==> src/rtl/win_acc_if.sv <==
// Sample-in / window-sum-out handshake bundle for win_acc.
interface win_acc_if #(parameter int N = 4);
  logic         in_vld;
  logic [N-1:0] d;
  logic [2:0]   len;
  logic         in_rdy;
  logic [N+2:0] sum;
  logic         out_vld;
  logic         out_rdy;
  logic [2:0]   cnt;

  modport master (output in_vld, d, len, out_rdy,
                  input  in_rdy, sum, out_vld, cnt);
  modport slave  (input  in_vld, d, len, out_rdy,
                  output in_rdy, sum, out_vld, cnt);
endinterface

==> src/rtl/win_acc.sv <==
// Windowed accumulator: sums len samples (0 = 8) and holds the sum until taken.
// Optional macro WIN_ACC_OVF_EN adds a sticky ovr flag for samples dropped in HOLD.
module win_acc #(parameter int N = 4) (
  input  logic clk,
  input  logic clr,
`ifdef WIN_ACC_OVF_EN
  output logic ovr,
`endif
  win_acc_if.slave bus
);
  typedef enum logic [1:0] {IDLE, ACC, HOLD} state_t;

  state_t       state_q, state_d;
  logic [N+2:0] acc_q, acc_d;
  logic [2:0]   cnt_q, cnt_d;
  logic [2:0]   win_q, win_d;   // latched length code, 0 encodes 8
  logic [2:0]   cnt_inc;

  assign cnt_inc = cnt_q + 3'd1;

  always_ff @(posedge clk or negedge clr) begin
    if (!clr) begin
      state_q <= IDLE;
      acc_q   <= '0;
      cnt_q   <= '0;
      win_q   <= '0;
    end else begin
      state_q <= state_d;
      acc_q   <= acc_d;
      cnt_q   <= cnt_d;
      win_q   <= win_d;
    end
  end

  // 3-bit count wraps to 0 on the 8th sample, matching the 0 = 8 length code
  always_comb begin
    state_d = state_q;
    acc_d   = acc_q;
    cnt_d   = cnt_q;
    win_d   = win_q;
    case (state_q)
      IDLE: if (bus.in_vld) begin
        acc_d   = {3'b000, bus.d};
        cnt_d   = 3'd1;
        win_d   = bus.len;
        state_d = (bus.len == 3'd1) ? HOLD : ACC;
      end
      ACC: if (bus.in_vld) begin
        acc_d = acc_q + {3'b000, bus.d};
        cnt_d = cnt_inc;
        if (cnt_inc == win_q) state_d = HOLD;
      end
      HOLD: if (bus.out_rdy) begin
        cnt_d   = 3'd0;
        state_d = IDLE;
      end
      default: state_d = IDLE;
    endcase
  end

  assign bus.in_rdy  = (state_q != HOLD);
  assign bus.out_vld = (state_q == HOLD);
  assign bus.sum     = (state_q == HOLD) ? acc_q : '0;
  assign bus.cnt     = cnt_q;

`ifdef WIN_ACC_OVF_EN
  always_ff @(posedge clk or negedge clr) begin
    if (!clr)                              ovr <= 1'b0;
    else if (state_q == HOLD && bus.in_vld) ovr <= 1'b1;
  end
`endif
endmodule
==> src/flat_wrapper.sv <==
// flat-port wrapper written by rule: the top's interface ports become plain ports
module win_acc_flat 
#(parameter int N = 4)
  (clk, clr, bus_in_vld, bus_d, bus_len, bus_out_rdy, bus_in_rdy, bus_sum, bus_out_vld, bus_cnt);
  win_acc_if #(.N(N)) bus_i ();
  input  logic clk;
  input  logic clr;
  input wire logic [$bits(bus_i.in_vld)-1:0] bus_in_vld;
  input wire logic [$bits(bus_i.d)-1:0] bus_d;
  input wire logic [$bits(bus_i.len)-1:0] bus_len;
  input wire logic [$bits(bus_i.out_rdy)-1:0] bus_out_rdy;
  output wire logic [$bits(bus_i.in_rdy)-1:0] bus_in_rdy;
  output wire logic [$bits(bus_i.sum)-1:0] bus_sum;
  output wire logic [$bits(bus_i.out_vld)-1:0] bus_out_vld;
  output wire logic [$bits(bus_i.cnt)-1:0] bus_cnt;
  assign bus_i.in_vld = bus_in_vld;
  assign bus_i.d = bus_d;
  assign bus_i.len = bus_len;
  assign bus_i.out_rdy = bus_out_rdy;
  assign bus_in_rdy = bus_i.in_rdy;
  assign bus_sum = bus_i.sum;
  assign bus_out_vld = bus_i.out_vld;
  assign bus_cnt = bus_i.cnt;
  win_acc #(.N(N)) u_core (.clk(clk), .clr(clr), .bus(bus_i));
endmodule
==> config.mk <==
export PLATFORM = asap7
export DESIGN_NAME = win_acc_flat
export DESIGN_NICKNAME = d
export VERILOG_FILES = /design/src/rtl/win_acc_if.sv /design/src/rtl/win_acc.sv /design/src/flat_wrapper.sv
export SDC_FILE = /design/constraint.sdc
export NUM_CORES = 1
export LEC_CHECK = 0
export BUFFER_PORTS_ARGS = -buffer_cell BUFx2_ASAP7_75t_R
export CAP_MARGIN = 20
export CORE_MARGIN = 1
export CORE_UTILIZATION = 45
export CORNER = TC
export DETAILED_ROUTE_END_ITERATION = 12
export PLACE_DENSITY = 0.65
export SYNTH_ARGS = -nofsm -noshare
export SYNTH_HDL_FRONTEND = slang
export SYNTH_SLANG_ARGS = --single-unit
==> constraint.sdc <==
# times in ps, capacitances in fF
create_clock -name clk -period 860 [get_ports clk]
set_input_delay 258 -clock clk [delete_from_list [all_inputs] [get_ports clk]]
set_output_delay 258 -clock clk [all_outputs]
set_load 1 [all_outputs]
==> flow_summary.yaml, run 1 <==
route:
  vias_per_cell: 6.09
  wl_m3_um: 159
  drc_errors: 0
  wl_m4_um: 35
  drt_wl_total_um: 311
  drtIter0Drc: 28
  postRouteAntennaNets: 0
  wl_m2_um: 108
  drt_pass1_iterations: 3
  top_layer: "M5"
  vias: 1231
  wl_per_cell_um: 1.54
clock_network:
  cts.repair.resized: 0
  clkLatencyLatePin_ps: 43
  clk_pin_slew_ps: 29
  cts_setup_buffers: 0
  clock_sinks: 15
  cts_hold_buffers: 0
  cts_root_buf: "BUFx2"
  cts_buffers: 3
  cts_tree: "built"
  cts_htree_levels: 1
  clock_path_buffers: 2
synth:
  synthArstFlopShare_pct: 100
  ys.flop_type: "DFFASRHQNx1"
  yosys.area.top_type: "DFFASRHQNx1"
  yosysSeqAreaShare_pct: 36.2
  synth.distinct_cells: 26
  synth_area_leaders: "DFFASRHQNx1, AND3x1, AO21x1, OA21x2, NAND2x1"
  syn_area_um2: 15.7
  netlist_instances: 124
  yosys_warnings: 1
  synth_seq_cells: 15
  postSynthAreaPerCell_um2: 0.127
  yosysTopAreaCellShare_pct: 36.2
timing:
  finalSetupViolCount: 0
  fmax_mhz: 1860
  tightest_slew_ps: 164
  finalCritPeriodShare_pct: 62.5
  hold_viol_final: 0
  tns_ps: 0
  period_needed_ps: 538
  fin_skew_ps: 3.25
  slew_headroom_pct: 48.7
  whs_ps: 73.6
  maxSlewViolCount: 0
  rsz0062_at_grt: "no"
die:
  io_pins: 23
  fp.dieW_um: 7.91
  initial_core_util_pct: 47.5
  die_h_um: 7.91
  dieArea_um2: 62.6
  core_um2: 33.1
  rows: 21
global_routing:
  grt-ovfl-total: 0
  grt_start_max_net_pins: 22
  first_global_vias: 1194
  grt_pass1_wl_um: 520
  grt.total_usage_pct: 6.68
critical_path:
  path_depth: 3
  end_kind: "primary output"
  startpoint_type: "register"
  crit_family: "flip-flops"
  cp.required_ps: 602
  crit_chain: "NAND2x1 > NOR2x1 > BUFx2"
  cp_max_fo: 21
  rr_worst_depth: 9
  slowest_stage: "DFFASRHQNx1"
  criticalPathCategory: "register to primary output"
  critPathBufInv: 1
  cpPeakStageDelay_ps: 126
  arrival_ps: 280
power_and_ir_drop:
  cellPowerDensity_nw_per_um2: 7040
  finalPower_uw: 135
  p_leak_nw: 12.9
  vdd_drop_max_v: 0.00316
finish:
  final_cells: 202
  nets: 173
  area_growth_pct: 21.5
  fin_util_pct: 57.8
  drive_gt1_share_pct: 33.1
  insertedDiodeCount: 0
worst_hold_path:
  holdPathStages: 2
  worst_hold_path_type: "register to register"
status:
  status: "finished, final reports clean"
job:
  max_cap_viol_count: 0
placed_design:
  globalplace.congestion: 0.480
  placed_cells: 198
  port-buffer-count: 22
  dp_hpwl_um: 235
where the power goes:
| part | switching (mW) | internal, mW |
|---|---|---|
| clock network | 0.00676 | 0.00474 |
| registers | 0.0146 | 0.0336 |
| logic | 0.0349 | 0.0400 |
final cells by class:
type | count | area, µm²
flip-flops and latches | 15 | 5.69
multi-input cells | 87 | 8.88
well taps | 42 | 1.22
clock buffers | 4 | 0.292
inverters | 17 | 0.758
repair buffers | 22 | 1.60
fillers | 191 | 14.0
tie cells | 15 | 0.656
synth_stat cells (2+ instances only):
master and instances:
OR3x1 4, AND3x1 14, DFFASRHQNx1 15, AO22x1 4, OR2x2 2, XNOR2x2 2, OAI21x1 6, AND2x4 2
NOR2x1 6, OR4x1 3, OA211x2 3, XOR2x2 2, INVx1 16, AO21x1 13, NAND2x1 9, AND2x2 4
BUFx2 2, OA21x2 9
cells in the final DEF (no fill, tap or decap), drive strengths merged:
cell type  netlist  final
AND3            14     14
INV             17     17
AND2             6      6
AO21            13     13
NAND2            9      9
DFFASRHQN       15     15
FA               1      1
XNOR2            2      2
AO22             4      4
MAJ              1      1
OR4              3      3
TIEHI            1     15
NOR2             6      6
XOR2             2      2
AO32             1      1
OAI21            6      6
OA22             1      1
OR3              4      4
OA211            3      3
OR2              2      2
OA21             9      9
BUF              4     26
per-stage QoR:
stage,instance area [µm²],setup slack (ps)
final,19.1,322
after global routing,19.1,313
after CTS,19.1,322
after detailed placement,18.8,354
after global placement,18.8,358
after floorplan,16.3,386
routing by layer:
layer / GRT usage [%] / up-vias
M4: 2.75 / 15
M5: 1.86 / 0
M2: 13.1 / 664
M7: 0 / -
M6: 0 / 0
M1: - / 476
M3: 14.7 / 76
final timing paths:
path,slack (ps),to,start
setup / recovery,322,bus_sum[6],u_core.state_q[0]$_DFFE_PN0P_
hold reg to reg,74,u_core.win_q[2]$_DFFE_PN0P_,u_core.win_q[2]$_DFFE_PN0P_
min in group asynchronous,214,u_core.state_q[0]$_DFFE_PN0P_,clr
hold / removal,74,u_core.win_q[2]$_DFFE_PN0P_,u_core.win_q[2]$_DFFE_PN0P_
max in group asynchronous,622,u_core.acc_q[5]$_DFFE_PN0P_,clr
setup reg to reg,550,u_core.acc_q[6]$_DFFE_PN0P_,u_core.acc_q[0]$_DFFE_PN0P_
logic make-up (layout without fill, tap and decap cells):
kind of cell    count (synthesis)  after routing  share of synthesized area (%)
compound gates                 37             37                           24.8
xor+xnor                        4              4                           4.08
fa+ha+maj                       2              2                           2.13
buf+inv                        21             43                           7.05
flops                          15             15                           36.2
other cells                     1             15                          0.278
simple gates                   44             44                           25.5
flip-flops by register name, indices dropped and copies added (netlist names):
signal and count:
u_core.state_q 2, u_core.bus.cnt 3, u_core.acc_q 7, u_core.win_q 3
worst reg2reg max path: stages, from the launching register on:
cell,delay (ps)
DFFASRHQNx1,59
INVx1,20
AND2x2,28
FAx1,26
INVx1,26
MAJx2,28
OAI21x1,16
OR3x1,37
XOR2x2,36
AND2x4,18
No activity file was read; power rests on OpenSTA's default activity.
==> run 2: changes to the inputs <==
Settings changed: PLACE_DENSITY 0.65 to 0.68.
Clock period 860 ps to 482 ps, I/O delays scaled along.
==> run 2 against run 1 <==
Net effect:
- core utilization rose by 0.66 points
- sequential share of layout area down 0.34 points
- power rose by 85%
- non-clock buffer count increased by 1
- die area did not move
- count of clock-buffer cells in the layout is the same
- routed wire length is 1.6% lower
- sequential power grew 72%
- flip-flop and latch count stayed put
- combinational power increased by 84%
- largest cell class unchanged
- largest power group unchanged
==> flow_summary.yaml, run 2 (same netlist as run 1, synthesis figures left out) <==
clock_network:
  cts_setup_buffers: 0
  cts.repair.resized: 0
  cts_tree: "built"
  clock_sinks: 15
  cts_htree_levels: 1
  clkLatencyLatePin_ps: 44
  clk_pin_slew_ps: 30
  cts_root_buf: "BUFx2"
  cts_buffers: 3
  clock_path_buffers: 2
  cts_hold_buffers: 0
die:
  dieArea_um2: 62.6
  rows: 21
  fp.dieW_um: 7.91
  initial_core_util_pct: 47.5
  core_um2: 33.1
  die_h_um: 7.91
  io_pins: 23
finish:
  regMostFlops: "u_core.acc_q"
  insertedDiodeCount: 0
  fin_util_pct: 58.4
  area_growth_pct: 22.9
  final_common_cell: "BUFx2"
  nets: 174
  drive_gt1_share_pct: 33.5
  fillCellCount: 196
  largest_register_ffs: 7
  layout_common_cells: "BUFx2, INVx1, DFFASRHQNx1, TIEHIx1, AND3x1"
critical_path:
  arrival_ps: 277
  criticalPathCategory: "register to primary output"
  cp_max_fo: 9
  cp.required_ps: 337
  end_kind: "primary output"
  startpoint_type: "register"
global_routing:
  grt_start_max_net_pins: 16
  grt-ovfl-total: 0
  grt_pass1_wl_um: 515
  grt.total_usage_pct: 6.66
  first_global_vias: 1198
power_and_ir_drop:
  finalPower_uw: 249
  vdd_drop_max_v: 0.00691
  cellPowerDensity_nw_per_um2: 12900
  p_leak_nw: 13.3
timing:
  tns_ps: 0
  whs_ps: 72.9
  period_needed_ps: 421
  hold_viol_final: 0
  slew_headroom_pct: 69.2
  maxSlewViolCount: 0
  fin_skew_ps: 3.12
  finalSetupViolCount: 0
  fmax_mhz: 2370
  tightest_slew_ps: 98.5
  finalCritPeriodShare_pct: 87.4
  rsz0062_at_grt: "no"
route:
  vias_per_cell: 6.16
  wl_m4_um: 26
  drt_wl_total_um: 306
  wl_m3_um: 141
  vias: 1250
  drtIter0Drc: 22
  drc_errors: 0
  wl_m2_um: 124
  drt_pass1_iterations: 2
  postRouteAntennaNets: 0
  wl_per_cell_um: 1.51
placed_design:
  dp_hpwl_um: 231
  port-buffer-count: 22
  globalplace.congestion: 0.512
status:
  status: "finished, final reports clean"
worst_hold_path:
  worst_hold_path_type: "register to register"
job:
  max_cap_viol_count: 0
run 2: per-stage QoR:
| step | setup slack (ps) | area [µm²] | std cells |
|---|---|---|---|
| after global routing | 47.6 | 19.3 | 203 |
| final | 60.8 | 19.3 | 203 |
| after floorplan | 121 | 16.3 | 138 |
| after CTS | 60.2 | 19.3 | 203 |
| after detailed placement | 91.2 | 18.9 | 199 |
| after global placement | 94.4 | 18.9 | 199 |
run 2: metal layers:
layer  global-route usage [%]  share of wire [%]  up-vias
M4                       1.72                8.5       16
M1                          -                  -      478
M3                       12.8                 46       72
M5                       2.43                4.2        0
M2                       15.7                 41      684
M6                          0                  0        0
M7                          0                  0        -
run 2: path summary, 6_finish.rpt:
check / from / end / slack, ps / depth (start not counted)
max: u_core.state_q[1]$_DFFE_PN0P_ / bus_sum[5] / 61 / 4
min: u_core.win_q[2]$_DFFE_PN0P_ / u_core.win_q[2]$_DFFE_PN0P_ / 73 / 2
max reg2reg: u_core.acc_q[0]$_DFFE_PN0P_ / u_core.acc_q[6]$_DFFE_PN0P_ / 176 / 9
min reg2reg: u_core.win_q[2]$_DFFE_PN0P_ / u_core.win_q[2]$_DFFE_PN0P_ / 73 / 2
max in group asynchronous: clr / u_core.acc_q[0]$_DFFE_PN0P_ / 361 / 1
min in group asynchronous: clr / u_core.win_q[0]$_DFFE_PN0P_ / 100 / 1
run 2: final cells by class:
class | count | area, µm² | area share (%)
multi-input combinational | 87 | 8.88 | 46.0
sequential | 15 | 5.69 | 29.4
timing repair buffer | 23 | 1.69 | 8.75
tap | 42 | 1.22 | 6.34
inverter | 17 | 0.758 | 3.92
tie | 15 | 0.656 | 3.40
clock buffer | 4 | 0.423 | 2.19
run 2: power by group:
part	leakage [nW]	internal [mW]	switching [mW]	total (mW)
registers	2.54	0.0599	0.0226	0.0825
logic	10.2	0.0726	0.0657	0.138
clock network	0.512	0.0151	0.0129	0.0280
run 2: critical path: stages (launching register included):
cell	delay (ps)
DFFASRHQNx1	88
INVx1	54
NAND2x1	48
NOR2x1	18
BUFx2	23
==> run 3: changes to the inputs <==
Settings changed: CORE_UTILIZATION 45 to 50, PLACE_DENSITY 0.68 to 0.74.
==> run 3 against run 2 <==
Net effect:
- clock skew increased by 0.71 ps
- critical path depth stayed put
- sequential share of layout area is 0.29 points higher
- fmax about the same
- flip-flop and latch count unchanged
- highest routed layer unchanged
==> flow_summary.yaml, run 3 (same netlist as run 1, synthesis figures left out) <==
finish:
  largest_register_ffs: 7
  fin_util_pct: 63.7
  layout_common_cells: "BUFx2, INVx1, DFFASRHQNx1, TIEHIx1, AND3x1"
  drive_gt1_share_pct: 33.5
  nets: 174
  insertedDiodeCount: 0
  area_growth_pct: 21.7
  final_common_cell: "BUFx2"
  fillCellCount: 180
  regMostFlops: "u_core.acc_q"
clock_network:
  cts_buffers: 3
  cts_htree_levels: 1
  cts_setup_buffers: 0
  cts_tree: "built"
  clock_sinks: 15
  clk_pin_slew_ps: 29
  cts_hold_buffers: 0
  cts.repair.resized: 0
  clock_path_buffers: 2
  cts_root_buf: "BUFx2"
  clkLatencyLatePin_ps: 44
placed_design:
  dp_hpwl_um: 232
  port-buffer-count: 22
  globalplace.congestion: 0.472
timing:
  hold_viol_final: 0
  finalCritPeriodShare_pct: 87.3
  tightest_slew_ps: 90.3
  finalSetupViolCount: 0
  fin_skew_ps: 3.82
  maxSlewViolCount: 0
  period_needed_ps: 421
  rsz0062_at_grt: "no"
  slew_headroom_pct: 71.8
  fmax_mhz: 2380
  tns_ps: 0
global_routing:
  grt-ovfl-total: 0
  first_global_vias: 1157
  grt_start_max_net_pins: 16
  grt.total_usage_pct: 6.67
  grt_pass1_wl_um: 503
critical_path:
  arrival_ps: 276
  cp_max_fo: 9
  slowest_stage: "DFFASRHQNx1"
  cpPeakStageDelay_ps: 88
  rr_startpoint: "u_core.acc_q[0]$_DFFE_PN0P_"
  cp.required_ps: 337
  criticalPathCategory: "register to primary output"
  end_kind: "primary output"
  rr_worst_depth: 9
  timing.reg2reg.setup_slack_ps: 172
  startpoint_type: "register"
  crit_chain: "INVx1 > NAND2x1 > NOR2x1 > BUFx2"
  worstReg2RegEnd: "u_core.acc_q[6]$_DFFE_PN0P_"
route:
  drc_errors: 0
  drt_wl_total_um: 304
  drt_pass1_iterations: 2
  wl_per_cell_um: 1.51
  vias: 1252
  drtIter0Drc: 13
  vias_per_cell: 6.23
  postRouteAntennaNets: 0
die:
  fp.dieW_um: 7.61
  initial_core_util_pct: 52.3
  core_um2: 30.0
  dieArea_um2: 57.9
  io_pins: 23
  die_h_um: 7.61
  rows: 20
worst_hold_path:
  holdPathStages: 2
  min_from: "u_core.win_q[2]$_DFFE_PN0P_"
  min_to: "u_core.win_q[2]$_DFFE_PN0P_"
  worst_hold_path_type: "register to register"
power_and_ir_drop:
  vdd_drop_max_v: 0.00562
  cellPowerDensity_nw_per_um2: 12600
  p_leak_nw: 13.0
job:
  max_cap_viol_count: 0
status:
  status: "finished, final reports clean"
## run 3: worst max-delay path, delay by kind of cell, from the launching register on
| family | cells | cell delay [ps] |
|---|---|---|
| buf+inv | 2 | 77 |
| flops | 1 | 88 |
| simple gates | 2 | 65 |
## run 3: layer usage
| metal | vias up | track usage [%] | wire [µm] |
|---|---|---|---|
| M1 | 478 | - | - |
| M4 | 18 | 2.07 | 25 |
| M3 | 76 | 13.9 | 150 |
| M5 | 0 | 2.62 | 15 |
| M7 | - | 0 | 0 |
| M6 | 0 | 0 | 0 |
| M2 | 680 | 14.1 | 112 |
## run 3: cell type report
class                           instances  area [µm²]  area share (%)
Multi-Input combinational cell         87        8.88            46.4
Tap cell                               40        1.17            6.10
Inverter                               17       0.758            3.96
Tie cell                               15       0.656            3.43
Timing Repair Buffer                   23        1.69            8.84
Sequential cell                        15        5.69            29.7
Clock buffer                            4       0.292            1.52
## run 3: worst max-delay path by stage
| stage | start | endpoint |
|---|---|---|
| floorplan | bus_d[0] | u_core.acc_q[6]$_DFFE_PN0P_ |
| detailed placement | bus_d[0] | u_core.acc_q[6]$_DFFE_PN0P_ |
| global route | u_core.state_q[1]$_DFFE_PN0P_ | bus_sum[6] |
| global placement | bus_d[0] | u_core.acc_q[6]$_DFFE_PN0P_ |
| finish | u_core.state_q[1]$_DFFE_PN0P_ | bus_sum[4] |
| CTS | u_core.state_q[1]$_DFFE_PN0P_ | bus_sum[6] |
## run 3: metrics by stage
| step | power [mW] | hold WS [ps] | setup WS, ps | std cells | instance area, µm² |
|---|---|---|---|---|---|
| after floorplan | 0.201 | 72.4 | 121 | 138 | 16.3 |
| after global placement | 0.220 | 75.4 | 94.4 | 197 | 18.8 |
| after detailed placement | 0.222 | 75.9 | 90.5 | 197 | 18.8 |
| after CTS | 0.242 | 74.6 | 64.2 | 201 | 19.1 |
| after global routing | 0.251 | 76.3 | 50.2 | 201 | 19.1 |
| final | 0.242 | 74.6 | 61.1 | 201 | 19.1 |
## run 3: report_power, final
group	switching [mW]	total, mW	leakage, nW	internal [mW]
registers	0.0213	0.0812	2.54	0.0599
logic	0.0674	0.140	10.2	0.0725
clock network	0.0122	0.0207	0.273	0.00846
total	0.101	0.242	13.0	0.141
